[src/rtl/fetch_unit_pkg.sv]
// ============================================================================
// | Module   : fetch_unit_pkg                                                 |
// | Purpose  : Shared types and constants for the instruction fetch stage.    |
// | Revision : 1.0 - initial release                                          |
// ============================================================================
`default_nettype none

package fetch_unit_pkg;

  localparam int OPCODE_W = 3;

  typedef enum logic [2:0] {
    F_IDLE  = 3'd0,
    F_REQ   = 3'd1,
    F_LATCH = 3'd2,
    F_READY = 3'd3,
    F_DONE  = 3'd4
  } fetch_state_t;

endpackage

`default_nettype wire

[src/rtl/branch_lut.sv]
// ============================================================================
// | Module   : branch_lut                                                     |
// | Purpose  : Register-array branch target table, one write port and one     |
// |            combinational read port. Only built when BRANCH_LUT_EN is set. |
// | Revision : 1.0 - initial release                                          |
// ============================================================================
`default_nettype none

`ifdef BRANCH_LUT_EN
module branch_lut #(
  parameter int ADDR_W = 5,
  parameter int DATA_W = 10
) (
  input  logic              clock,
  input  logic              resetN,
  input  logic              writeEn,
  input  logic [ADDR_W-1:0] writeAddr,
  input  logic [DATA_W-1:0] writeData,
  input  logic [ADDR_W-1:0] readAddr,
  output logic [DATA_W-1:0] readData
);

  localparam int c_DEPTH = 1 << ADDR_W;

  logic [DATA_W-1:0] r_table [c_DEPTH];

  always_ff @(posedge clock or negedge resetN) begin
    if (!resetN) begin
      for (int i = 0; i < c_DEPTH; i++) begin
        r_table[i] <= '0;
      end
    end else if (writeEn) begin
      r_table[writeAddr] <= writeData;
    end
  end

  // Reads see the pre-edge contents, so a same-cycle write returns the old entry.
  assign readData = r_table[readAddr];

endmodule
`endif

`default_nettype wire

[src/rtl/fetch_unit.sv]
// ============================================================================
// | Module   : fetch_unit                                                     |
// | Purpose  : PC / IR owner feeding the multi-cycle control FSM. Optional    |
// |            table-driven branch targets via macro BRANCH_LUT_EN.           |
// | Revision : 1.0 - initial release                                          |
// ============================================================================
`default_nettype none

module fetch_unit
  import fetch_unit_pkg::*;
#(
  parameter int                 PC_W       = 10,
  parameter int                 INSTR_W    = 9,
  parameter int                 BR_W       = 5,
  parameter logic [PC_W-1:0]    START_ADDR = '0,
  parameter logic [INSTR_W-1:0] HALT_INSTR = 9'h1FF
) (
  input  logic                clock,
  input  logic                resetN,
  input  logic                start,
  input  logic                nextIns,
  input  logic                branchTaken,
  input  logic [BR_W-1:0]     branchField,
`ifdef BRANCH_LUT_EN
  input  logic                lutWe,
  input  logic [BR_W-1:0]     lutAddr,
  input  logic [PC_W-1:0]     lutData,
`endif
  output logic [PC_W-1:0]     imemAddr,
  input  logic [INSTR_W-1:0]  imemData,
  output logic [INSTR_W-1:0]  instruction,
  output logic [OPCODE_W-1:0] opcode,
  output logic                insValid,
  output logic [PC_W-1:0]     pc,
  output logic                done
);

  fetch_state_t       r_state;
  logic [PC_W-1:0]    r_pc;
  logic [INSTR_W-1:0] r_ir;
  logic               r_insValid;
  logic               r_done;

  logic [PC_W-1:0]    w_target;
  logic [PC_W-1:0]    w_nextPc;
  logic               w_pcAtEnd;
  logic               w_isHalt;

`ifdef BRANCH_LUT_EN
  branch_lut #(
    .ADDR_W (BR_W),
    .DATA_W (PC_W)
  ) u_branchLut (
    .clock     (clock),
    .resetN    (resetN),
    .writeEn   (lutWe),
    .writeAddr (lutAddr),
    .writeData (lutData),
    .readAddr  (branchField),
    .readData  (w_target)
  );
`else
  // PC-relative: sign-extended offset, wrapping modulo the PC range.
  assign w_target = r_pc + PC_W'($signed(branchField));
`endif

  assign w_nextPc  = branchTaken ? w_target : r_pc + PC_W'(1);
  assign w_pcAtEnd = (r_pc == {PC_W{1'b1}});
  assign w_isHalt  = (r_ir == HALT_INSTR);

  always_ff @(posedge clock or negedge resetN) begin
    if (!resetN) begin
      r_state    <= F_IDLE;
      r_pc       <= START_ADDR;
      r_ir       <= '0;
      r_insValid <= 1'b0;
      r_done     <= 1'b0;
    end else begin
      case (r_state)
        F_IDLE: begin
          if (start) begin
            r_state <= F_REQ;
            r_pc    <= START_ADDR;
          end
        end
        F_REQ: begin
          r_state <= F_LATCH;
        end
        F_LATCH: begin
          r_ir       <= imemData;
          r_insValid <= 1'b1;
          r_state    <= F_READY;
        end
        F_READY: begin
          if (nextIns) begin
            r_insValid <= 1'b0;
            // Halt or sequential step past the last address ends the program.
            if (w_isHalt || (!branchTaken && w_pcAtEnd)) begin
              r_state <= F_DONE;
              r_done  <= 1'b1;
            end else begin
              r_state <= F_REQ;
              r_pc    <= w_nextPc;
            end
          end
        end
        F_DONE: begin
          if (start) begin
            r_state <= F_REQ;
            r_pc    <= START_ADDR;
            r_done  <= 1'b0;
          end
        end
        default: begin
          r_state <= F_IDLE;
        end
      endcase
    end
  end

  assign imemAddr    = r_pc;
  assign pc          = r_pc;
  assign instruction = r_ir;
  assign opcode      = r_ir[INSTR_W-1 -: OPCODE_W];
  assign insValid    = r_insValid;
  assign done        = r_done;

endmodule

`default_nettype wire

[config.mk]
export PLATFORM = ihp-sg13g2
export DESIGN_NAME = fetch_unit
export DESIGN_NICKNAME = d
export VERILOG_FILES = /design/src/rtl/fetch_unit_pkg.sv /design/src/rtl/branch_lut.sv /design/src/rtl/fetch_unit.sv
export SDC_FILE = /design/constraint.sdc
export NUM_CORES = 1
export LEC_CHECK = 0
export ABC_AREA = 0
export BUFFER_PORTS_ARGS = -buffer_cell sg13g2_buf_4
export CAP_MARGIN = 15
export CORE_MARGIN = 22
export CORE_UTILIZATION = 53
export DETAILED_ROUTE_END_ITERATION = 8
export MAX_ROUTING_LAYER = Metal4
export PLACE_DENSITY = 0.81
export SLEW_MARGIN = 20
export SYNTH_ARGS = -nofsm -noshare
export SYNTH_HDL_FRONTEND = slang
export SYNTH_SLANG_ARGS = --single-unit
export TNS_END_PERCENT = 50
[constraint.sdc]
create_clock -name clock -period 1.95 [get_ports clock]
set_clock_uncertainty 0.2 [all_clocks]
set_input_delay 0.0975 -clock clock [delete_from_list [all_inputs] [get_ports clock]]
set_output_delay 0.0975 -clock clock [all_outputs]
set_load 0.02 [all_outputs]
[ihp-sg13g2_excerpts/config.mk]
# From ihp-sg13g2/config.mk (excerpt)
# The design's config.mk overrides what is set with ?=.
export DONT_USE_CELLS += \
sg13g2_lgcp_1 \
sg13g2_sighold \
sg13g2_slgcp_1 \
sg13g2_dfrbp_2
export IO_PLACER_V ?= Metal2
export IO_PLACER_H ?= Metal3
export MIN_ROUTING_LAYER    ?= Metal2
export MAX_ROUTING_LAYER    ?= Metal5
[ihp-sg13g2_excerpts/tech.lef]
# From ihp-sg13g2/lef/sg13g2_tech.lef (excerpt)
LAYER Metal1
  TYPE ROUTING ;
  DIRECTION HORIZONTAL ;
  PITCH 0.42 ;
  WIDTH 0.16 ;
END Metal1
LAYER Metal2
  TYPE ROUTING ;
  DIRECTION VERTICAL ;
  PITCH 0.48 ;
  WIDTH 0.20 ;
END Metal2
LAYER Metal3
  TYPE ROUTING ;
  DIRECTION HORIZONTAL ;
  PITCH 0.42 ;
  WIDTH 0.20 ;
END Metal3
LAYER Metal4
  TYPE ROUTING ;
  DIRECTION VERTICAL ;
  PITCH 0.48 ;
  WIDTH 0.20 ;
END Metal4
LAYER Metal5
  TYPE ROUTING ;
  DIRECTION HORIZONTAL ;
  PITCH 0.42 ;
  WIDTH 0.20 ;
END Metal5
# From ihp-sg13g2/lef/sg13g2_stdcell.lef (excerpt)
SITE CoreSite
  CLASS CORE ;
  SIZE 0.48 BY 3.78 ;
END CoreSite
[ihp-sg13g2_excerpts/setRC.tcl]
# From ihp-sg13g2/setRC.tcl (excerpt)
# kohm/um and pF/um, for estimates until the routed wires are extracted.
set_layer_rc -layer Metal2 -resistance 2.53519E-03 -capacitance 1.69121E-04
set_layer_rc -layer Metal3 -resistance 1.54329E-03 -capacitance 1.82832E-04
set_layer_rc -layer Metal4 -resistance 6.31424E-04 -capacitance 1.66454E-04
set_layer_rc -layer Metal5 -resistance 6.84051E-04 -capacitance 8.57431E-05
set_wire_rc -signal -resistance 2.07259E-03 -capacitance 1.73072E-04
set_wire_rc -clock -resistance 2.48603E-03 -capacitance 1.44812E-04
[ihp-sg13g2_excerpts/cells.lib]
/* An excerpt, not the whole library; the values are those that the flow read. Cells: for some kinds
   of gate, the type with the most total area after synthesis of the first run. Some cells of the
   worst setup path after layout of the first run are included. Some of that path's arcs have their
   delay table, with only the index points near the path's slews and loads. Of an arc's conditions,
   only those that set its delay on the path are kept. Further tables are examples, with their first
   few index points only. Other cells, attributes and tables are omitted. */
/* ihp-sg13g2/lib/sg13g2_stdcell_typ_1p20V_25C.lib */
library (sg13g2_stdcell_typ_1p20V_25C) {
  delay_model : table_lookup;
  capacitive_load_unit (1,pf);
  leakage_power_unit : "1pW";
  time_unit : "1ns";
  voltage_unit : "1V";
  input_threshold_pct_fall : 50;
  input_threshold_pct_rise : 50;
  nom_temperature : 25;
  nom_voltage : 1.2;
  output_threshold_pct_fall : 50;
  output_threshold_pct_rise : 50;
  slew_lower_threshold_pct_fall : 20;
  slew_lower_threshold_pct_rise : 20;
  slew_upper_threshold_pct_fall : 80;
  slew_upper_threshold_pct_rise : 80;
  operating_conditions (sg13g2_stdcell_typ_1p20V_25C) {
    process : 1;
    temperature : 25;
    voltage : 1.2;
  }
  lu_table_template (TIMING_DELAY_7x7ds1) {
    variable_1 : input_net_transition;
    variable_2 : total_output_net_capacitance;
  }
  power_lut_template (passive_POWER_7x1ds1) {
    variable_1 : input_transition_time;
  }
  cell (sg13g2_a21oi_2) {
    area : 14.5152;
    pin (Y) {
      direction : "output";
      function : "!((A1*A2)+B1)";
      max_capacitance : 0.6;
      timing () {
        related_pin : "B1";
        timing_sense : negative_unate;
        timing_type : combinational;
        when : "(A1 * !A2)";
        cell_rise (TIMING_DELAY_7x7ds1) {
          index_1 ("0.0186, 0.0966");
          index_2 ("0.001, 0.0468");
          values ( \
            "0.0401992, 0.177198", \
            "0.0660543, 0.212434" \
          );
        }
      }
    }
    pin (A1) {
      direction : "input";
      capacitance : 0.00581304;
    }
    pin (A2) {
      direction : "input";
      capacitance : 0.00608028;
    }
    pin (B1) {
      direction : "input";
      capacitance : 0.00564011;
    }
  }
  cell (sg13g2_and3_1) {
    area : 12.7008;
    pin (X) {
      direction : "output";
      function : "(A*B*C)";
      max_capacitance : 0.3;
      timing () {
        related_pin : "B";
        timing_sense : positive_unate;
        timing_type : combinational;
        cell_fall (TIMING_DELAY_7x7ds1) {
          index_1 ("0.0966, 0.174");
          index_2 ("0.001, 0.0234");
          values ( \
            "0.102498, 0.161188", \
            "0.126763, 0.187159" \
          );
        }
      }
    }
    pin (A) {
      direction : "input";
      capacitance : 0.00253572;
    }
    pin (B) {
      direction : "input";
      capacitance : 0.00251441;
    }
    pin (C) {
      direction : "input";
      capacitance : 0.00252248;
    }
  }
  cell (sg13g2_buf_1) {
    area : 7.2576;
    cell_leakage_power : 110.317;
    pin (X) {
      direction : "output";
      function : "A";
      max_capacitance : 0.3;
      timing () {
        related_pin : "A";
        timing_sense : positive_unate;
        timing_type : combinational;
        cell_rise (TIMING_DELAY_7x7ds1) {
          index_1 ("0.0186, 0.0966, 0.174");
          index_2 ("0.0234, 0.039");
          values ( \
            "0.115315, 0.158891", \
            "0.149228, 0.192875", \
            "0.170779, 0.214343" \
          );
        }
      }
    }
    pin (A) {
      direction : "input";
      capacitance : 0.00226339;
    }
  }
  cell (sg13g2_dfrbpq_1) {
    area : 48.9888;
    cell_leakage_power : 510.516;
    pin (Q) {
      direction : "output";
      function : "IQ";
      max_capacitance : 0.3;
      timing () {
        related_pin : "CLK";
        timing_sense : non_unate;
        timing_type : rising_edge;
        cell_rise (TIMING_DELAY_7x7ds1) {
          index_1 ("0.0186, 0.0966, 0.174");
          index_2 ("0.0234, 0.039");
          values ( \
            "0.221556, 0.264872", \
            "0.259702, 0.303134", \
            "0.28525, 0.328671" \
          );
        }
      }
    }
    pin (CLK) {
      direction : "input";
      capacitance : 0.00276968;
      internal_power () {
        rise_power (passive_POWER_7x1ds1) {
          index_1 ("0.0186, 0.0966, 0.174");
          values ( \
            "0.0110468, 0.0106605, 0.0106869" \
          );
        }
      }
    }
    pin (D) {
      direction : "input";
      capacitance : 0.00141962;
    }
    pin (RESET_B) {
      direction : "input";
      capacitance : 0.00508666;
    }
    ff (IQ,IQN) {
      clear : "RESET_B'";
      clocked_on : "CLK";
      next_state : "D";
    }
  }
  cell (sg13g2_mux2_1) {
    area : 18.144;
    cell_leakage_power : 246.339;
    pin (X) {
      direction : "output";
      function : "(!S*A0)+(S*A1)";
      max_capacitance : 0.3;
    }
    pin (A0) {
      direction : "input";
      capacitance : 0.00278055;
    }
    pin (A1) {
      direction : "input";
      capacitance : 0.00288461;
    }
    pin (S) {
      direction : "input";
      capacitance : 0.00505031;
    }
  }
  cell (sg13g2_nand2_1) {
    area : 7.2576;
    cell_leakage_power : 81.2456;
    pin (Y) {
      direction : "output";
      function : "!(A*B)";
      max_capacitance : 0.3;
    }
    pin (A) {
      direction : "input";
      capacitance : 0.00288593;
    }
    pin (B) {
      direction : "input";
      capacitance : 0.00297812;
    }
  }
  cell (sg13g2_nand4_1) {
    area : 10.8864;
    pin (Y) {
      direction : "output";
      function : "!(A*B*C*D)";
      max_capacitance : 0.3;
      timing () {
        related_pin : "D";
        timing_sense : negative_unate;
        timing_type : combinational;
        cell_fall (TIMING_DELAY_7x7ds1) {
          index_1 ("0.0186, 0.0966, 0.174");
          index_2 ("0.001, 0.0234, 0.039");
          values ( \
            "0.0829563, 0.26089, 0.383439", \
            "0.108794, 0.289985, 0.412895", \
            "0.1265, 0.313436, 0.436884" \
          );
        }
      }
    }
    pin (A) {
      direction : "input";
      capacitance : 0.00287103;
    }
    pin (B) {
      direction : "input";
      capacitance : 0.00301034;
    }
    pin (C) {
      direction : "input";
      capacitance : 0.00302907;
    }
    pin (D) {
      direction : "input";
      capacitance : 0.00299934;
    }
  }
  cell (sg13g2_o21ai_1) {
    area : 9.072;
    cell_leakage_power : 126.64;
    pin (Y) {
      direction : "output";
      function : "!((A1+A2)*B1)";
      max_capacitance : 0.3;
    }
    pin (A1) {
      direction : "input";
      capacitance : 0.00337155;
    }
    pin (A2) {
      direction : "input";
      capacitance : 0.0033406;
    }
    pin (B1) {
      direction : "input";
      capacitance : 0.00320963;
    }
  }
  cell (sg13g2_or2_2) {
    area : 10.8864;
    pin (X) {
      direction : "output";
      function : "(A+B)";
      max_capacitance : 0.6;
      timing () {
        related_pin : "A";
        timing_sense : positive_unate;
        timing_type : combinational;
        cell_rise (TIMING_DELAY_7x7ds1) {
          index_1 ("0.0186, 0.0966, 0.174");
          index_2 ("0.001, 0.0468");
          values ( \
            "0.0665774, 0.138187", \
            "0.108122, 0.1805", \
            "0.136502, 0.211023" \
          );
        }
      }
    }
    pin (A) {
      direction : "input";
      capacitance : 0.00245609;
    }
    pin (B) {
      direction : "input";
      capacitance : 0.00228363;
    }
  }
  cell (sg13g2_xor2_1) {
    area : 14.5152;
    pin (X) {
      direction : "output";
      function : "(A^B)";
      max_capacitance : 0.3;
      timing () {
        related_pin : "A";
        timing_sense : positive_unate;
        timing_type : combinational;
        when : "!B";
        cell_rise (TIMING_DELAY_7x7ds1) {
          index_1 ("0.0966, 0.174");
          index_2 ("0.001, 0.0234");
          values ( \
            "0.108702, 0.241829", \
            "0.133612, 0.266107" \
          );
        }
      }
    }
    pin (A) {
      direction : "input";
      capacitance : 0.00574527;
    }
    pin (B) {
      direction : "input";
      capacitance : 0.00513561;
    }
  }
}
# ---- Use of the excerpt's cells after synthesis of the first run
# cell_type n total_area_um2
set synth_cells_by_type {}
lappend synth_cells_by_type {dfrbpq_1 24 1175.7}
lappend synth_cells_by_type {o21ai_1 24 217.7}
lappend synth_cells_by_type {mux2_1 11 199.6}
lappend synth_cells_by_type {nand2_1 24 174.2}
lappend synth_cells_by_type {buf_1 15 108.9}
lappend synth_cells_by_type {nand4_1 4 43.5}
lappend synth_cells_by_type {a21oi_2 2 29.0}
lappend synth_cells_by_type {and3_1 2 25.4}
lappend synth_cells_by_type {or2_2 2 21.8}
lappend synth_cells_by_type {xor2_1 1 14.5}
lappend synth_cells_by_type {{other types (25)} 93 937.9}
lappend synth_cells_by_type {total 202 2948.2}

# ---- Slew, load and delay along the final worst setup path of the first run
# Extracted parasitics: loads include the wires, and delays are computed at the effective capacitance, not at the whole load.
dict set report layout_launch {
  kind {register to register}
  launch_clock_arrival_ns 0.1850
}
# cell_type pins edge_in_out input_wire_delay_ns input_transition_ns load_cap_pF cell_delay_ns
set layout_path_arcs {}
lappend layout_path_arcs {dfrbpq_1 {CLK to Q} {rise to rise} 0.0000 0.0416 0.0269 0.2424}
lappend layout_path_arcs {buf_1 {A to X} {rise to rise} 0.0002 0.1150 0.0298 0.1719}
lappend layout_path_arcs {xor2_1 {A to X} {rise to rise} 0.0006 0.1274 0.0036 0.1343}
lappend layout_path_arcs {nand4_1 {D to Y} {rise to fall} 0.0000 0.0653 0.0077 0.1522}
lappend layout_path_arcs {and3_1 {B to X} {fall to fall} 0.0001 0.1244 0.0197 0.1607}
lappend layout_path_arcs {a21oi_2 {B1 to Y} {fall to rise} 0.0002 0.0721 0.0161 0.1051}
lappend layout_path_arcs {or2_2 {A to X} {rise to rise} 0.0001 0.0959 0.0086 0.1196}
lappend layout_path_arcs {nand4_1 {D to Y} {rise to fall} 0.0001 0.0381 0.0035 0.1097}
lappend layout_path_arcs {a221oi_1 {B1 to Y} {fall to rise} 0.0000 0.0936 0.0084 0.1884}
dict set report layout_capture {
  arrival_time_ns 1.5709
  t_required_ns 1.7763
  path_slack_ns 0.2054
}

==> reports/metrics.yaml, run 1 <==
gp_congestion: 0.650
crit_chain: "buf_1 -> xor2_1 -> nand4_1 -> and3_1 -> a21oi_2 -> or2_2 -> nand4_1 -> a221oi_1"
synth-main-ff-cell: "dfrbpq_1"
startpoint_type: "register"
ys_types: 35
vias: 1661
synth_area_per_cell_um2: 14.6
synth_mux_area_share_pct: 6.77
period_share_pct: 89.5
rr_startpoint: "imemAddr[4]"
wirelength_um: 6860
syn_to_final_growth_pct: 31.8
initial_utilization_pct: 55.2
p_leak_uw: 0.124
design_area_mm2: 0.00389
max_freq_ghz: 0.573
drc: 0
regArea_mm2: 0.00118
nFillCells: 235
globalRouteTotalUtil_pct: 9.83
startpoint: "imemAddr[4]"
yosys.area_share.simple_pct: 28.0
cts_max_level: 2
place_inst: 247
route.detailed.wl_per_inst_um: 26.0
place_area_mm2: 0.00361
ys_ff_latch: 24
multiInputGateArea_mm2: 0.00154
metal2_length_um: 3490
pre_cts_ws_ps: 204
ir_drop_uv: 2570
min_from: "branchTaken"
taps: 0
clock_latency_ps: 190
cts_made_buffers: 5
cts_tree: "done"
synth_commonest_cells: "dfrbpq_1, nand2_1, o21ai_1"
period_needed_ps: 1740
crit_fanout: 6
synth_compound_area_share_pct: 16.0
core-area_mm2: 0.00534
n_antenna_cell: 0
yosys.area_share.xor_xnor_pct: 1.48
timing.max_cap.violations: 0
drt-pass1-iter-count: 4
grt_pass1_vias: 1706
syn_inst: 202
powerDensity_mw_per_mm2: 621
design.portCount: 53
grt_max_degree: 9
numClockSinks: 24
fin_ws_ps: 205
cts.path.max_buffers: 2
nNetsFinal: 285
overflow: 0
antenna_found_initial: 0
hpwl_um: 5300
synth_nets: 221
syn_area_mm2: 0.00295
crit_type: "reg -> reg"
portBuffers: 52
required_ps: 1780
utilization_pct: 72.7
status: "completed"
yosys_warnings: 1
dr.first_iter.drc_count: 124
clk_pin_slew_ps: 50
metal3_length_um: 3160
synth_top_area_share_pct: 39.9
fin_cells: 264
cts_setup_buffers: 0
worstSetupEndpointType: "register"
finalSetupViolCount: 0
drv_fanout: 0
grt_pass1_wl_um: 11100
ctsRootBufferMaster: "buf_4"
finalHoldViolCount: 0
tightest_slew_ps: 343
hp-class: "in -> reg"
crit_top_cell: "nand4_1"
die_h_um: 119
tns_ps: 0
synthTopCellsByArea: "dfrbpq_1, o21ai_1, mux2_1"
die-area_mm2: 0.0141
arrival_ps: 1570
critPathSlowestCell: "dfrbpq_1"
yosysSeqAreaShare_pct: 39.9
viasPerCell: 6.29
slew_violations: 0
rows: 19
synth_top_area_cell: "dfrbpq_1"
ant_nets: 0
die_w_um: 119
synth_comb_area_leader: "simple AND/OR/NAND/NOR gates"
crit_path_max_incr_delay_ps: 240
rsz0062_at_grt: "no"
drive_above_1_share_pct: 25.4
relSlewSlack_pct: 86.3
routed-wl-metal4_um: 210
state kept, by name, summed over array words and instances, names as in the netlist:
name / flops
imemAddr: 10
r_state: 3
instruction: 9
insValid: 1
done: 1
cell type report:
class                      count  share of cell area, %
timing repair buffer          77                   26.9
inverter                       9                   1.26
sequential                    24                   30.3
clock buffer                   5                   1.87
multi-input combinational    149                   39.7
placed cells by master (no fill, tap or decap), types with 11 or more instances in the layout:
cell / count
nand3_1: 11
dfrbpq_1: 24
mux2_1: 11
buf_1: 13
nor2_1: 13
buf_4: 57
o21ai_1: 24
nor3_1: 12
nand2_1: 24
dlygate4sd3_1: 12
final timing paths:
path | slack, ps | endpoint | cells past startpoint
worst max register to register | 210 | imemAddr[6] | 8
worst min register to register | 100 | r_state[1] | 1
worst max-delay path | 210 | imemAddr[6] | 8
max in group asynchronous | 790 | imemAddr[1] | 4
worst min-delay path | 30 | imemAddr[0] | 4
min in group asynchronous | 290 | imemAddr[5] | 2
per-stage QoR:
| stage | hold WS (ps) | total power, µW |
|---|---|---|
| floorplan | -33.6 | 1730 |
| global placement | 63.4 | 2180 |
| detailed placement | 63.1 | 2200 |
| CTS | 18.6 | 2420 |
| global route | 44.3 | 2560 |
| finish | 26.0 | 2410 |
cells by family after synthesis:
kind of cell | after synthesis
AOI/OAI and AO/OA | 45
xor gates and xnor gates | 3
buffers and inverters | 29
DFF | 24
muxes | 11
and+or+nand+nor | 90
metal layers:
layer / global-route usage, % / vias to the layer above / share of wire, %
Metal5: - / - / 0
Metal4: 0.102 / 0 / 3.1
Metal3: 11.0 / 54 / 46
Metal2: 18.0 / 756 / 51
Metal1: - / 851 / -
timing repair:
action	4_1_cts	5_1_grt
resized for setup	0	1
endpoints found under the setup margin	0	3
hold buffers	12	0
endpoints found under the hold margin	21	0
where the power goes:
group | internal, µW | total, µW | switching (µW)
registers | 942 | 1080 | 135
clock network | 94.6 | 199 | 104
logic | 552 | 1140 | 586
worst max-delay path, delay by kind of cell, from the launching register on:
kind | cells | cell delay, ps
and+or+nand+nor | 4 | 540
AOI/OAI and AO/OA | 2 | 300
DFF | 1 | 240
buffers and inverters | 1 | 170
xor gates and xnor gates | 1 | 130
(Power assumes the default switching activity.)
==> inputs of run 2 (changes only) <==
--- a/config.mk
+++ b/config.mk
@@ -6,13 +6,14 @@
 export NUM_CORES = 1
 export LEC_CHECK = 0
 export ABC_AREA = 0
-export BUFFER_PORTS_ARGS = -buffer_cell sg13g2_buf_4
 export CAP_MARGIN = 15
 export CORE_MARGIN = 22
-export CORE_UTILIZATION = 53
+export CORE_UTILIZATION = 63
 export DETAILED_ROUTE_END_ITERATION = 8
+export DONT_BUFFER_PORTS = 1
 export MAX_ROUTING_LAYER = Metal4
 export PLACE_DENSITY = 0.81
+export SETUP_SLACK_MARGIN = 0.5
 export SLEW_MARGIN = 20
 export SYNTH_ARGS = -nofsm -noshare
 export SYNTH_HDL_FRONTEND = slang
==> run 2 against run 1 <==
  * Total power fell by 9.1%
  * Clock-buffer cell count rose by 3
  * Combinational power fell by 21%
  * Core utilization rose by 6.1 points
  * Sequential cell count did not move
  * Global-route usage rose by 1.1 points
  * Highest routed layer unchanged
  * Design area fell by 11%
  * Cell count fell by 8.3%
  * Non-clock buffer count fell by 25
  * Largest power group is now sequential cells
  * Largest cell class unchanged
==> reports/metrics.yaml, run 2 (synthesis gave the netlist of run 1 again) <==
timing.max_cap.violations: 0  # unchanged
grt_pass1_wl_um: 10900  # -2.3%
p_total_uw: 2200  # -9.1%
tns_ps: 0  # unchanged
gp_congestion: 0.642  # -1.2%
dr.first_iter.drc_count: 217  # +75%
status: "completed"
p_seq_share_pct: 50.9  # +6.3 points
finalHoldViolCount: 0  # unchanged
hpwl_um: 4700  # -11%
rsz0062_at_grt: "yes"
syn_to_final_growth_pct: 17.0
place_inst: 197  # -20%
slew_violations: 0  # unchanged
cts.path.max_buffers: 2  # unchanged
vias: 1744  # +5.0%
hp-class: "in -> reg"
drt-pass1-iter-count: 4  # unchanged
viasPerCell: 7.21  # +15%
layout_common_cells: "buf_1, o21ai_1, nand2_1, dfrbpq_1, dlygate4sd3_1"
rows: 17  # -2
cts_made_buffers: 5  # unchanged
nFillCells: 170  # -28%
finalSetupViolCount: 0  # unchanged
wirelength_um: 7530  # +9.9%
period_needed_ps: 1770  # +29.7 ps
fin_cells: 242  # -8.3%
tightest_slew_ps: 311  # -31.9 ps
cellInternalPower_uw: 1360  # -15%
rr_startpoint: "imemAddr[1]"
startpoint_type: "register"
antenna_found_initial: 0  # unchanged
arrival_ps: 1670  # +100 ps
p_sw_uw: 838  # +1.6%
route.detailed.wl_per_inst_um: 31.1  # +20%
p_comb_share_pct: 40.8  # -6.3 points
nNetsFinal: 260  # -8.8%
grt_max_degree: 25  # +16
min_from: "branchTaken"
portBuffers: 0  # -100%
die_h_um: 112  # -5.2%
power_frac_clock_pct: 8.3  # about the same
ir_drop_uv: 3730  # +45%
worstSetupEndpointType: "register"
design.portCount: 53  # unchanged
drc: 0  # unchanged
die-area_mm2: 0.0126  # -10%
layout_commonest_cell: "buf_1"
initial_utilization_pct: 67.3  # +12 points
required_ps: 1850  # +70 ps
p_leak_uw: 0.0843  # -32%
ctsRootBufferMaster: "buf_2"
overflow: 0  # unchanged
crit_fanout: 5  # -1
crit_type: "reg -> reg"
n_antenna_cell: 0  # unchanged
period_share_pct: 91.0  # +1.5 points
drv_fanout: 0  # unchanged
taps: 0  # unchanged
p_sw_share_pct: 38.2  # +4.0 points
max_freq_ghz: 0.564  # -1.7%
ant_nets: 0  # unchanged
startpoint: "imemAddr[1]"
powerDensity_mw_per_mm2: 636  # +2.4%
clock_latency_ps: 220  # +30 ps
core-area_mm2: 0.00438  # -18%
relSlewSlack_pct: 87.6  # +1.3 points
cts_max_level: 2  # unchanged
clk_pin_slew_ps: 80  # +30 ps
numClockSinks: 24  # unchanged
largest_reg_flops: 10  # unchanged
cts_tree: "done"
globalRouteTotalUtil_pct: 10.9  # +1.1 points
grt_pass1_vias: 1609  # -5.7%
die_w_um: 112  # -5.2%
drive_above_1_share_pct: 12.0  # -13 points
## run 2: changes by cell type in the layout (fill, tap and decap cells not counted), moves of 2 or more
| cell | previous run | this run |
|---|---|---|
| buf_1 | 13 | 33 |
| buf_2 | 0 | 8 |
| buf_4 | 57 | 0 |
| buf_8 | 0 | 2 |
| dfrbpq_1 | 24 | 21 |
| dfrbpq_2 | 0 | 3 |
| dlygate4sd3_1 | 12 | 17 |
| nor3_1 | 12 | 9 |
| nor3_2 | 1 | 4 |
## run 2: routing by layer
layer,up-vias,track usage [%],wire length (µm)
Metal1,801,-,-
Metal2,808,20.7,3680
Metal3,135,11.4,3110
Metal4,0,0.425,741
Metal5,-,-,0
## run 2: stage by stage
step	worst slack, ps	utilization [%]	hold slack (ps)	area (µm²)
floorplan	481	-	-33.6	2980
global placement	263	65.7	-18.3	2880
detailed placement	229	65.7	-30.2	2880
CTS	256	76.5	9.02	3350
global route	103	78.8	19.6	3450
finish	176	78.8	27.2	3450
## run 2: cell type report
class                   count  area, µm²  share of cell area [%]
flip-flops and latches     24       1180                    34.2
multi-input cells         149       1580                    45.9
inverters                   9       49.0                    1.42
repair buffers             52        570                    16.5
clock buffers               8       67.1                    1.95
## run 2: worst paths after layout
check	to	slack [ps]	depth (start not counted)
max reg2reg	imemAddr[9]	180	9
min	r_state[0]	30	4
max in group asynchronous	insValid	790	3
min in group asynchronous	instruction[6]	200	1
min reg2reg	r_state[1]	110	1
max	imemAddr[9]	180	9
## run 2: power groups by stage
| stage | Clock, µW | Sequential [µW] | Combinational (µW) |
|---|---|---|---|
| after floorplan | 0 | 1160 | 586 |
| after global placement | 0 | 1110 | 734 |
| after detailed placement | 0 | 1120 | 757 |
| after CTS | 175 | 1100 | 836 |
| after global routing | 196 | 1130 | 968 |
| final | 181 | 1120 | 897 |
## run 2: what timing repair did
action | CTS | global route
pin swaps | 10 | 14
gates cloned | 0 | 0
hold buffers | 17 | 0
setup buffers | 10 | 7
endpoints found under the hold margin | 42 | 0
endpoints found under the setup margin | 10 | 16
gates resized for setup | 9 | 5
## run 2: worst max-delay path, stage by stage, from the launching register on
cell and delay (ps):
dfrbpq_2 290, buf_8 120, and2_2 120, a221oi_1 120, nor3_1 160, nand3_1 220, buf_1 140, a21oi_2 90
or3_1 110, nand3_1 100
